<file path="src/rtl/mips_multi_cycle_controller.sv">
// Multi-cycle MIPS control unit: Moore FSM that sequences fetch/decode/execute/writeback
// and counts retired instructions, with an optional memory-ready handshake.
`timescale 1ns/1ps
module mips_multi_cycle_controller #(
    parameter int unsigned CNT_W         = 16,
    parameter bit          MEM_HANDSHAKE = 1'b1
) (
    input  logic             clk,
    input  logic             rst,
    input  logic [5:0]       OpCode,
    input  logic [5:0]       Func,
    input  logic             Zero,
    input  logic             MemReady,
    output logic             IorD,
    output logic             IRWrite,
    output logic             PcWrite,
    output logic             RegWrite,
    output logic             AluSrcA,
    output logic             MemRead,
    output logic             MemWrite,
    output logic             Halted,
    output logic [1:0]       PcSrc,
    output logic [1:0]       RegDst,
    output logic [1:0]       MemToReg,
    output logic [1:0]       AluSrcB,
    output logic [2:0]       AluOperation,
    output logic [3:0]       State,
    output logic [CNT_W-1:0] InstrCount
);

    localparam logic [3:0] S_FETCH  = 4'd0;
    localparam logic [3:0] S_DECODE = 4'd1;
    localparam logic [3:0] S_MEMADR = 4'd2;
    localparam logic [3:0] S_MEMRD  = 4'd3;
    localparam logic [3:0] S_MEMWB  = 4'd4;
    localparam logic [3:0] S_MEMWR  = 4'd5;
    localparam logic [3:0] S_EXEC   = 4'd6;
    localparam logic [3:0] S_RWB    = 4'd7;
    localparam logic [3:0] S_BRANCH = 4'd8;
    localparam logic [3:0] S_JUMP   = 4'd9;
    localparam logic [3:0] S_IEXEC  = 4'd10;
    localparam logic [3:0] S_IWB    = 4'd11;
    localparam logic [3:0] S_JAL    = 4'd12;
    localparam logic [3:0] S_JR     = 4'd13;
    localparam logic [3:0] S_HALT   = 4'd14;

    localparam logic [5:0] OP_RTYPE = 6'b000000;
    localparam logic [5:0] OP_LW    = 6'b100011;
    localparam logic [5:0] OP_SW    = 6'b101011;
    localparam logic [5:0] OP_ADDI  = 6'b001000;
    localparam logic [5:0] OP_SLTI  = 6'b001010;
    localparam logic [5:0] OP_BEQ   = 6'b000100;
    localparam logic [5:0] OP_BNE   = 6'b000101;
    localparam logic [5:0] OP_J     = 6'b000010;
    localparam logic [5:0] OP_JAL   = 6'b000011;
    localparam logic [5:0] OP_HALT  = 6'b111111;

    localparam logic [5:0] FN_JR    = 6'b001000;
    localparam logic [5:0] FN_ADD   = 6'b100000;
    localparam logic [5:0] FN_SUB   = 6'b100010;
    localparam logic [5:0] FN_AND   = 6'b100100;
    localparam logic [5:0] FN_OR    = 6'b100101;
    localparam logic [5:0] FN_SLT   = 6'b101010;

    localparam logic [2:0] ALU_ADD  = 3'b010;
    localparam logic [2:0] ALU_SUB  = 3'b110;
    localparam logic [2:0] ALU_AND  = 3'b000;
    localparam logic [2:0] ALU_OR   = 3'b001;
    localparam logic [2:0] ALU_SLT  = 3'b111;

    logic [3:0]       state_q, state_d;
    logic [CNT_W-1:0] cnt_q, cnt_d;
    logic             rdy;
    logic             retire;

    assign rdy        = MEM_HANDSHAKE ? MemReady : 1'b1;
    assign State      = state_q;
    assign InstrCount = cnt_q;

    // State and retired-instruction counter registers
    always_ff @(posedge clk or negedge rst) begin
        if (!rst) begin
            state_q <= S_FETCH;
            cnt_q   <= '0;
        end else begin
            state_q <= state_d;
            cnt_q   <= cnt_d;
        end
    end

    // Next-state and retire decision
    always_comb begin
        state_d = state_q;
        retire  = 1'b0;
        case (state_q)
            S_FETCH:  if (rdy) state_d = S_DECODE;
            S_DECODE: begin
                case (OpCode)
                    OP_RTYPE:        state_d = (Func == FN_JR) ? S_JR : S_EXEC;
                    OP_LW, OP_SW:    state_d = S_MEMADR;
                    OP_ADDI, OP_SLTI: state_d = S_IEXEC;
                    OP_BEQ, OP_BNE:  state_d = S_BRANCH;
                    OP_J:            state_d = S_JUMP;
                    OP_JAL:          state_d = S_JAL;
                    OP_HALT:         state_d = S_HALT;
                    default:         state_d = S_FETCH;
                endcase
            end
            S_MEMADR: state_d = (OpCode == OP_LW) ? S_MEMRD : S_MEMWR;
            S_MEMRD:  if (rdy) state_d = S_MEMWB;
            S_MEMWR: begin
                if (rdy) begin
                    state_d = S_FETCH;
                    retire  = 1'b1;
                end
            end
            S_EXEC:   state_d = S_RWB;
            S_IEXEC:  state_d = S_IWB;
            S_MEMWB, S_RWB, S_IWB, S_BRANCH, S_JUMP, S_JAL, S_JR: begin
                state_d = S_FETCH;
                retire  = 1'b1;
            end
            S_HALT:   state_d = S_HALT;
            default:  state_d = S_FETCH;
        endcase
        cnt_d = retire ? cnt_q + CNT_W'(1) : cnt_q;
    end

    // Moore output decode; FETCH strobes are gated by reset since reset parks the FSM there
    always_comb begin
        IorD         = 1'b0;
        IRWrite      = 1'b0;
        PcWrite      = 1'b0;
        RegWrite     = 1'b0;
        AluSrcA      = 1'b0;
        MemRead      = 1'b0;
        MemWrite     = 1'b0;
        Halted       = 1'b0;
        PcSrc        = 2'b00;
        RegDst       = 2'b00;
        MemToReg     = 2'b00;
        AluSrcB      = 2'b00;
        AluOperation = 3'b000;
        case (state_q)
            S_FETCH: begin
                MemRead      = 1'b1;
                AluSrcB      = 2'b01;
                AluOperation = ALU_ADD;
                IRWrite      = rdy & rst;
                PcWrite      = rdy & rst;
            end
            S_DECODE: begin
                AluSrcB      = 2'b11;
                AluOperation = ALU_ADD;
            end
            S_MEMADR: begin
                AluSrcA      = 1'b1;
                AluSrcB      = 2'b10;
                AluOperation = ALU_ADD;
            end
            S_MEMRD: begin
                MemRead = 1'b1;
                IorD    = 1'b1;
            end
            S_MEMWB: begin
                RegWrite = 1'b1;
                MemToReg = 2'b01;
            end
            S_MEMWR: begin
                MemWrite = 1'b1;
                IorD     = 1'b1;
            end
            S_EXEC: begin
                AluSrcA = 1'b1;
                case (Func)
                    FN_ADD:  AluOperation = ALU_ADD;
                    FN_SUB:  AluOperation = ALU_SUB;
                    FN_AND:  AluOperation = ALU_AND;
                    FN_OR:   AluOperation = ALU_OR;
                    FN_SLT:  AluOperation = ALU_SLT;
                    default: AluOperation = ALU_ADD;
                endcase
            end
            S_RWB: begin
                RegWrite = 1'b1;
                RegDst   = 2'b01;
            end
            S_IEXEC: begin
                AluSrcA      = 1'b1;
                AluSrcB      = 2'b10;
                AluOperation = (OpCode == OP_SLTI) ? ALU_SLT : ALU_ADD;
            end
            S_IWB:    RegWrite = 1'b1;
            S_BRANCH: begin
                AluSrcA      = 1'b1;
                AluOperation = ALU_SUB;
                PcSrc        = 2'b01;
                PcWrite      = (OpCode == OP_BEQ) ? Zero : ~Zero;
            end
            S_JUMP: begin
                PcSrc   = 2'b10;
                PcWrite = 1'b1;
            end
            S_JAL: begin
                PcSrc    = 2'b10;
                PcWrite  = 1'b1;
                RegWrite = 1'b1;
                RegDst   = 2'b10;
                MemToReg = 2'b10;
            end
            S_JR: begin
                PcSrc   = 2'b11;
                PcWrite = 1'b1;
            end
            S_HALT:   Halted = 1'b1;
            default:  ;
        endcase
    end

endmodule

</file>
<file path="config.mk">
export PLATFORM = ihp-sg13g2
export DESIGN_NAME = mips_multi_cycle_controller
export DESIGN_NICKNAME = d
export VERILOG_FILES = /design/src/rtl/mips_multi_cycle_controller.sv
export SDC_FILE = /design/constraint.sdc
export NUM_CORES = 1
export LEC_CHECK = 0
export BUFFER_PORTS_ARGS = -buffer_cell sg13g2_buf_2
export CORE_UTILIZATION = 47
export CTS_BUF_LIST = sg13g2_buf_16
export CTS_CLUSTER_DIAMETER = 80
export CTS_CLUSTER_SIZE = 7
export DETAILED_ROUTE_END_ITERATION = 6
export PLACE_DENSITY = 0.86
export SLEW_MARGIN = 20
export SYNTH_ARGS = -nofsm -noshare
export SYNTH_HDL_FRONTEND = slang
export SYNTH_SLANG_ARGS = --single-unit
export TNS_END_PERCENT = 1
</file>
<file path="constraint.sdc">
create_clock -name clk -period 1.3 [get_ports clk]
set_clock_uncertainty 0.2 [all_clocks]
set_input_delay 0.065 -clock clk [delete_from_list [all_inputs] [get_ports clk]]
set_output_delay 0.065 -clock clk [all_outputs]
set_load 0.05 [all_outputs]
</file>
==> results of run 1 <==
-- per-layer routing --
metal | GRT usage, % | share of wire, %
Metal2 | 23.85 | 59
Metal3 | 10.17 | 37
Metal4 | 0.5255 | 4.0
Metal5 | 0 | 0
-- placed cells by master (no fill, tap or decap), types with 7 or more instances in the layout --
| cell type | count |
|---|---|
| inv_1 | 11 |
| buf_2 | 55 |
| a21oi_1 | 7 |
| dfrbpq_1 | 12 |
| xnor2_1 | 13 |
| nand2b_1 | 8 |
| nand3_1 | 13 |
| o21ai_1 | 15 |
| dfrbpq_2 | 8 |
| buf_1 | 22 |
| nand2_1 | 13 |
| buf_4 | 7 |
| nor2_1 | 16 |
-- sequential cells by signal, indices dropped and copies added, names as in the netlist --
register,flops
State,4
InstrCount,16
-- critical path: stages (launching register included) --
cell      delay (ps)
dfrbpq_2         190
nand4_1          170
or2_1            170
nor3_2           130
buf_2            140
nand3_1          110
xnor2_1          120
-- metrics by stage --
| step | TNS (ps) | hold slack (ps) | instance area, µm² | power (mW) | instances |
|---|---|---|---|---|---|
| after detailed placement | -183.4 | 74.13 | 3248 | 2.101 | 261 |
| after CTS | -33.98 | 45.49 | 3583 | 2.922 | 270 |
| after floorplan | -1263 | -37.99 | 2616 | 1.762 | 185 |
| after global placement | 0 | 72.16 | 3248 | 2.071 | 261 |
| after global routing | -831.6 | 79.99 | 3627 | 3.081 | 270 |
| final | -189.4 | 66.21 | 3627 | 2.964 | 270 |
-- cells by family (layout without fill, tap and decap cells) --
logic type	after synthesis	in the layout
xor+xnor	19	19
compound gates	26	26
simple gates	102	102
buf+inv	18	103
flops	20	20
-- power breakdown --
part	internal [mW]	switching, mW	total [mW]
clock	0.566	0.211	0.777
sequential	1.00	0.0650	1.07
combinational	0.388	0.734	1.12
-- what timing repair did --
item / CTS / global route
hold buffers: 1 / 0
hold endpoints to repair: 1 / 0
cloned: 0 / 0
endpoints found under the setup margin: 14 / 20
pin swaps: 5 / 2
gates resized for setup: 14 / 12
-- worst paths after layout --
path                       depth (start not counted)           start              to  slack (ps)
min                                                5       OpCode[0]        State[1]          70
max in group asynchronous                          3             rst   InstrCount[9]         280
max reg2reg                                        6   InstrCount[3]  InstrCount[14]         -50
min in group asynchronous                          2             rst  InstrCount[12]         320
max                                                6   InstrCount[3]  InstrCount[14]         -50
min reg2reg                                        1  InstrCount[15]  InstrCount[15]          80
-- layout make-up --
type / count / area [µm²]
clock buffer: 5 / 226.8
timing repair buffer: 87 / 823.7
fill: 251 / 1647
multi-input combinational: 147 / 1522
inverter: 8 / 43.55
clock inverter: 3 / 16.33
sequential: 20 / 994.3
==> metrics.cfg, run 1 <==
[outcome]
status=finished with violations
violations=negative setup slack

[worst_hold_path]
min_path_type=in2reg

[die]
n_tap_cell=0
die_x_um=108.7
die-area_um2=11820
num_rows=19
initial_core_util_pct=48.43
io_pins=55
die_height_um=108.7
core_area_um2=5274

[synth]
netlist_top_cells_count=dfrbpq_1, nor2_1, nand2_1, o21ai_1
yosysWarnings=1
ys_ff_latch=20
yosysTopAreaCellShare_pct=38.35
postSynthAreaPerCell_um2=13.81
synth-xor-area-share_pct=10.80
syn_inst=185
yosys.cell_count.top_type=dfrbpq_1
ys_seq_area_share_pct=38.35
synth_comb_area_leader=simple AND/OR/NAND/NOR gates
yosys-top-cells-area=dfrbpq_1, xnor2_1, o21ai_1
yosys.area_share.simple_pct=36.51
synth_cell_types=26
synth_compound_area_share_pct=9.442
synth_top_flop_cell=dfrbpq_1
muxShareOfSynthArea_pct=0
synth.largest_area_cell=dfrbpq_1
syn_nets=201
synth_area_um2=2555

[detailed_routing]
routedWlPerCell_um=25.30
dr.pass1.iters=4
drc_errors=0
ant_nets=0
wl_metal3_um=2535
drt_iter0_drc=137
wl_metal4_um=271
vias=1599
postRouteWirelength_um=6831
drt-metal2-wl_um=4024
drt-vias-per-instance=5.922

[place]
gp_congestion=0.5261
post-place-ws_ps=-60.39
hpwlAfterDp_um=4883
portBuffers=54

[critical_path]
cp.required_ps=1110
critPathLaunchType=register
worstSetupPathType=reg2reg
crit_fanout=3
crit_arrival_ps=1160
endpoint_kind=register

[layout]
final_util_pct=68.77
antenna_cells=0
area_growth_pct=41.97
drive_gt1_share_pct=34.81
nNetsFinal=285

[sta]
fin_ws_ps=-46.84
final-hold-violation-count=0
final_max_slew_viol_count=0
drv_fanout=0
rsz0062_at_grt=true
finalSetupViolations=6
fin_crit_sh_pct=103.6
fmax_mhz=742.5
slew-limit-headroom_pct=90.55
period_minus_slack_ps=1347
tightestPinTransition_ps=236.9

[clock_tree]
root_buffer=buf_16
clkSinkCount=20
tritoncts=done
clk_pin_slew_ps=20
cts_made_buffers=5
cts_max_level=2
clock_path_buffers=2
clock_latency_ps=130
cts_setup_buffers=0

[power_and_ir_drop]
vdd_drop_max_mv=4.045
p_per_area_nw_per_um2=817.3
cellLeakagePower_nw=133.7

[global_routing]
grt_usage_pct=8.139
grt_pass1_wl_um=10890
antenna_found_initial=0
grt_max_degree=9
grt_pass1_vias=1603
grt.overflow.total=0

[run]
maxCapViolations=0

Power figures use the tool's default switching activity.
==> run 2: changes to the inputs <==
Settings changed: BUFFER_PORTS_ARGS -buffer_cell sg13g2_buf_2 to unset, CORE_UTILIZATION 47 to 55, DONT_BUFFER_PORTS set to 1, PLACE_DENSITY 0.86 to 0.73.
Clock period 1.3 ns to 1.4 ns, I/O delays scaled along.
==> run 2 against run 1 <==
The flow now finishes without violations. Register-to-register slack better by 90 ps. Worst hold slack worse by 53 ps. Largest cell class unchanged. Largest power group unchanged. Worst setup slack better by 94 ps.
==> metrics.cfg, run 2 (synthesized netlist as in run 1, its figures left out) <==
[sta]
final-hold-violation-count=0
finalSetupViolations=0
slew-limit-headroom_pct=88.86
rsz0062_at_grt=true
tightestPinTransition_ps=279.2
final_max_slew_viol_count=0
setup_tns_ps=0
period_minus_slack_ps=1353
drv_fanout=0
fmax_mhz=739.3
fin_crit_sh_pct=96.61
fin_ws_ps=47.43

[layout]
antenna_cells=0
final_cell_mix=buf_1, dfrbpq_1, nor2_1
fillCellCount=166
multi_input_area_um2=1511
largest_reg_flops=16
nNetsFinal=265
seq_area_um2=979.8
area_growth_pct=39.99
drive_gt1_share_pct=16.19
mostFrequentLayoutCell=buf_1

[detailed_routing]
ant_nets=0
maxUsedRoutingLayer=Metal4
postRouteWirelength_um=6218
drc_errors=0
wl_metal3_um=2436
drt-vias-per-instance=6.340
drt-metal2-wl_um=3460
dr.pass1.iters=4
wl_metal4_um=320
vias=1566
drt_iter0_drc=156
routedWlPerCell_um=25.17

[clock_tree]
cts_max_level=2
clk_pin_slew_ps=20
clock_latency_ps=130
clock_path_buffers=2
cts_made_buffers=5
root_buffer=buf_16
clkSinkCount=20
tritoncts=done

[power_and_ir_drop]
p_switching_mw=0.8767
seqPwrFrac_pct=35.8
swShare_pct=32.87
p_comb_share_pct=38.3
vdd_drop_max_mv=8.356
p_per_area_nw_per_um2=745.8
p_clk_share_pct=25.9
p_int_mw=1.790
cellLeakagePower_nw=82.57

[global_routing]
grt_pass1_wl_um=9698
grt_usage_pct=8.091
grt_pass1_vias=1500
antenna_found_initial=0
grt.overflow.total=0
grt_max_degree=21

[critical_path]
worstRegToRegCells=6
path_buf_inv=1
cp_top_family=simple AND/OR/NAND/NOR gates
crit_arrival_ps=1150
cp.required_ps=1200
crit_fanout=7
crit-reg2reg-capture=InstrCount[15]
slowest_delay_ps=210
cp_cell_sequence=or2_2 > nand3_1 > nor3_2 > buf_2 > nand4_1 > xnor2_1
worstSetupPathType=reg2reg
cpMaxStageDelayCell=dfrbpq_1
critPathLaunchType=register
reg2reg_slack_ps=50
cp-endpoint=InstrCount[15]
crit_start=State[3]
path_depth=6
endpoint_kind=register
timing.rr.start=State[3]

[worst_hold_path]
min_path_type=in2reg
whs_path_depth=4

[die]
die_height_um=103.2
initial_core_util_pct=58.74
core_area_um2=4349
die-area_um2=10640
n_tap_cell=0
io_pins=55
die_x_um=103.2
num_rows=17

[place]
post-place-ws_ps=46.74
hpwlAfterDp_um=4624
gp_congestion=0.5729
portBuffers=0

[run]
maxCapViolations=0

[outcome]
status=finished, final reports clean

[run 2: cell count changes in the layout (fill, tap and decap cells not counted), sizes merged]
cell | previous run | this run
inv | 11 | 8
buf | 91 | 62
dlygate4sd3 | 1 | 10
[run 2: layout make-up]
cell class                 count  area share [%]
clock buffer                   5           6.342
inverter                       8           1.218
multi-input combinational    147           42.26
sequential                    20           27.40
timing repair buffer          67           22.78
[run 2: metrics by stage]
stage / cell area, µm² / total power, mW / instances / utilization, % / hold WS, ps
3_5_place_dp: 3103 / 1.929 / 228 / 71.34 / -24.39
5_1_grt: 3576 / 2.772 / 247 / 82.23 / 36.50
3_3_place_gp: 3103 / 1.906 / 228 / 71.34 / -24.05
2_1_floorplan: 2573 / 1.617 / 185 / - / -32.99
6_report: 3576 / 2.667 / 247 / 82.23 / 13.27
4_1_cts: 3505 / 2.649 / 243 / 80.60 / 4.659
[run 2: repair_timing]
action / in CTS / in global routing
pin swaps: 0 / 1
endpoints found under the hold margin: 22 / 0
resized for setup: 2 / 11
endpoints found under the setup margin: 2 / 17
gates cloned: 0 / 0
hold buffers: 10 / 0
setup buffers: 0 / 1
[run 2: worst min-delay path by stage]
stage / slack (ps) / startpoint / end
final: 10 / OpCode[3] / State[0]
after global placement: -20 / rst / InstrCount[4]
after CTS: 5 / OpCode[4] / State[3]
after global routing: 40 / OpCode[3] / State[0]
after floorplan: -30 / rst / InstrCount[0]
after detailed placement: -20 / rst / InstrCount[1]
[run 2: power groups by stage]
stage | logic [mW] | clock network [mW] | registers, mW
2_1_floorplan | 0.475 | 0 | 1.14
3_3_place_gp | 0.951 | 0 | 0.955
3_5_place_dp | 0.971 | 0 | 0.958
4_1_cts | 1.00 | 0.695 | 0.953
5_1_grt | 1.09 | 0.720 | 0.962
6_report | 1.02 | 0.691 | 0.954
[run 2: metal layers]
| metal | track usage (%) | up-vias |
|---|---|---|
| Metal1 | - | 774 |
| Metal2 | 22.69 | 723 |
| Metal3 | 10.93 | 69 |
| Metal4 | 0.4134 | 0 |
| Metal5 | 0 | - |
[run 2: worst reg2reg max path: stages, from the launching register on]
cell and delay, ps:
dfrbpq_1 210, or2_2 150, nand3_1 140, nor3_2 110, buf_2 140, nand4_1 150, xnor2_1 130
==> run 3: changes to the inputs <==
Settings changed: BUFFER_PORTS_ARGS set to -buffer_cell sg13g2_buf_2, CORE_UTILIZATION 55 to 52, DONT_BUFFER_PORTS 1 to unset, HOLD_SLACK_MARGIN set to 0.05, PLACE_DENSITY 0.73 to 0.83, SLEW_MARGIN 20 to 25.
==> run 3 against run 2 <==
Largest power group is now sequential cells. Sequential share of layout area up 1.2 points. Via count fell by 8.0%. Worst hold slack better by 54 ps. Non-clock buffer count rose by 11. Global-route usage decreased by 0.98 points. Clock power barely moved. Register-to-register slack about the same.
==> metrics.cfg, run 3 (synthesized netlist as in run 1, its figures left out) <==
[power_and_ir_drop]
swShare_pct=33.01
cellLeakagePower_nw=105.4
p_int_mw=1.738
p_clk_share_pct=26.7
vdd_drop_max_mv=4.928
seqPwrFrac_pct=37.1
p_per_area_nw_per_um2=755.1
p_comb_share_pct=36.2
p_switching_mw=0.8567

[critical_path]
cp_top_family=simple AND/OR/NAND/NOR gates
cp.required_ps=1210
critPathLaunchType=register
endpoint_kind=register
cp_cell_sequence=nand4_1 > or2_1 > nor3_2 > buf_8 > nand4_1 > xnor2_1
cpMostUsedCell=nand4_1
slowest_delay_ps=210
crit_arrival_ps=1170
crit_fanout=8
cpMaxStageDelayCell=dfrbpq_1
worstSetupPathType=reg2reg
path_buf_inv=1

[place]
hpwlAfterDp_um=4475
portBuffers=54
gp_congestion=0.5482
post-place-ws_ps=67.42

[clock_tree]
clock_path_buffers=2
clk_pin_slew_ps=20
clkSinkCount=20
cts_made_buffers=5
root_buffer=buf_16
clock_latency_ps=130
tritoncts=done
cts_max_level=2

[die]
num_rows=18
io_pins=55
core_area_um2=4736
initial_core_util_pct=53.95
die-area_um2=11040
die_x_um=105.1
n_tap_cell=0
die_height_um=105.1

[detailed_routing]
ant_nets=0
dr.pass1.iters=7
drt-vias-per-instance=5.585
drt_iter0_drc=58
routedWlPerCell_um=21.91
drc_errors=0
vias=1441
postRouteWirelength_um=5653

[sta]
final-hold-violation-count=0
finalSetupViolations=0
fin_crit_sh_pct=96.85
fin_ws_ps=44.12
setup_tns_ps=0
fmax_mhz=737.5
period_minus_slack_ps=1356
drv_fanout=0
slew-limit-headroom_pct=90.19
final_max_slew_viol_count=0
tightestPinTransition_ps=246.0
rsz0062_at_grt=true

[layout]
nNetsFinal=276
antenna_cells=0
area_growth_pct=34.52
largest_reg_flops=16
drive_gt1_share_pct=27.91
final_cell_mix=buf_2, dfrbpq_1, nor2_1
mostFrequentLayoutCell=buf_2
final_util_pct=72.57

[run]
maxCapViolations=0

[worst_hold_path]
min_path_type=in2reg

[outcome]
status=finished, final reports clean

[global_routing]
grt_pass1_vias=1424
grt_pass1_wl_um=8755
grt_usage_pct=7.116
grt_max_degree=9
antenna_found_initial=0
grt.overflow.total=0

-- run 3: cell types whose count changed in the layout (fill, tap and decap cells not counted), moves of 9 or more --
cell / delta
buf_2: +48
buf_1: -16
buf_8: -12
dlygate4sd3_1: -9
-- run 3: layout make-up --
cell class	instances	area, µm²
timing repair buffer	78	704.0
fill	225	1299
multi-input combinational	147	1479
inverter	8	45.36
sequential	20	981.6
clock buffer	5	226.8
-- run 3: repair_timing --
action / in CTS / in global routing
gates resized for setup: 1 / 9
pin swaps: 0 / 1
setup buffers: 0 / 1
endpoints found under the hold margin: 1 / 0
hold buffers: 1 / 0
setup endpoints to repair: 1 / 10
gates cloned: 0 / 0
-- run 3: worst min-delay path: cells and delay by family --
| kind | cells | cell delay (ps) |
|---|---|---|
| AOI/OAI and AO/OA | 2 | 140 |
| buffers and inverters | 1 | 100 |
| and+or+nand+nor | 1 | 50 |
-- run 3: final timing paths --
path / from / to / slack [ps] / cells after the start
max reg2reg: InstrCount[4] / InstrCount[12] / 40 / 6
max in group asynchronous: rst / InstrCount[1] / 790 / 2
max: InstrCount[4] / InstrCount[12] / 40 / 6
min reg2reg: InstrCount[8] / InstrCount[8] / 90 / 1
min: MemReady / State[1] / 70 / 4
min in group asynchronous: rst / InstrCount[7] / 140 / 2
-- run 3: through the flow --
step | hold slack, ps | instances | total power, mW | instance area, µm²
after floorplan | -32.99 | 185 | 1.617 | 2573
after global placement | 72.36 | 251 | 1.886 | 3144
after detailed placement | 79.58 | 251 | 1.894 | 3144
after CTS | 63.28 | 257 | 2.595 | 3389
after global routing | 74.92 | 258 | 2.705 | 3436
final | 67.64 | 258 | 2.595 | 3436
-- run 3: layer usage --
| metal | up-vias | GRT usage [%] | wire length (µm) | part of all wire, % |
|---|---|---|---|---|
| Metal5 | - | 0 | 0 | 0 |
| Metal4 | 0 | 0 | 34 | 0.60 |
| Metal3 | 10 | 11.22 | 2476 | 44 |
| Metal2 | 636 | 18.10 | 3142 | 56 |
| Metal1 | 795 | - | - | - |
-- run 3: power groups by stage --
stage	logic (mW)	registers (mW)	clock network, mW
2_1_floorplan	0.475	1.14	0
3_3_place_gp	0.922	0.964	0
3_5_place_dp	0.929	0.965	0
4_1_cts	0.936	0.963	0.695
5_1_grt	1.01	0.974	0.723
6_report	0.941	0.963	0.692
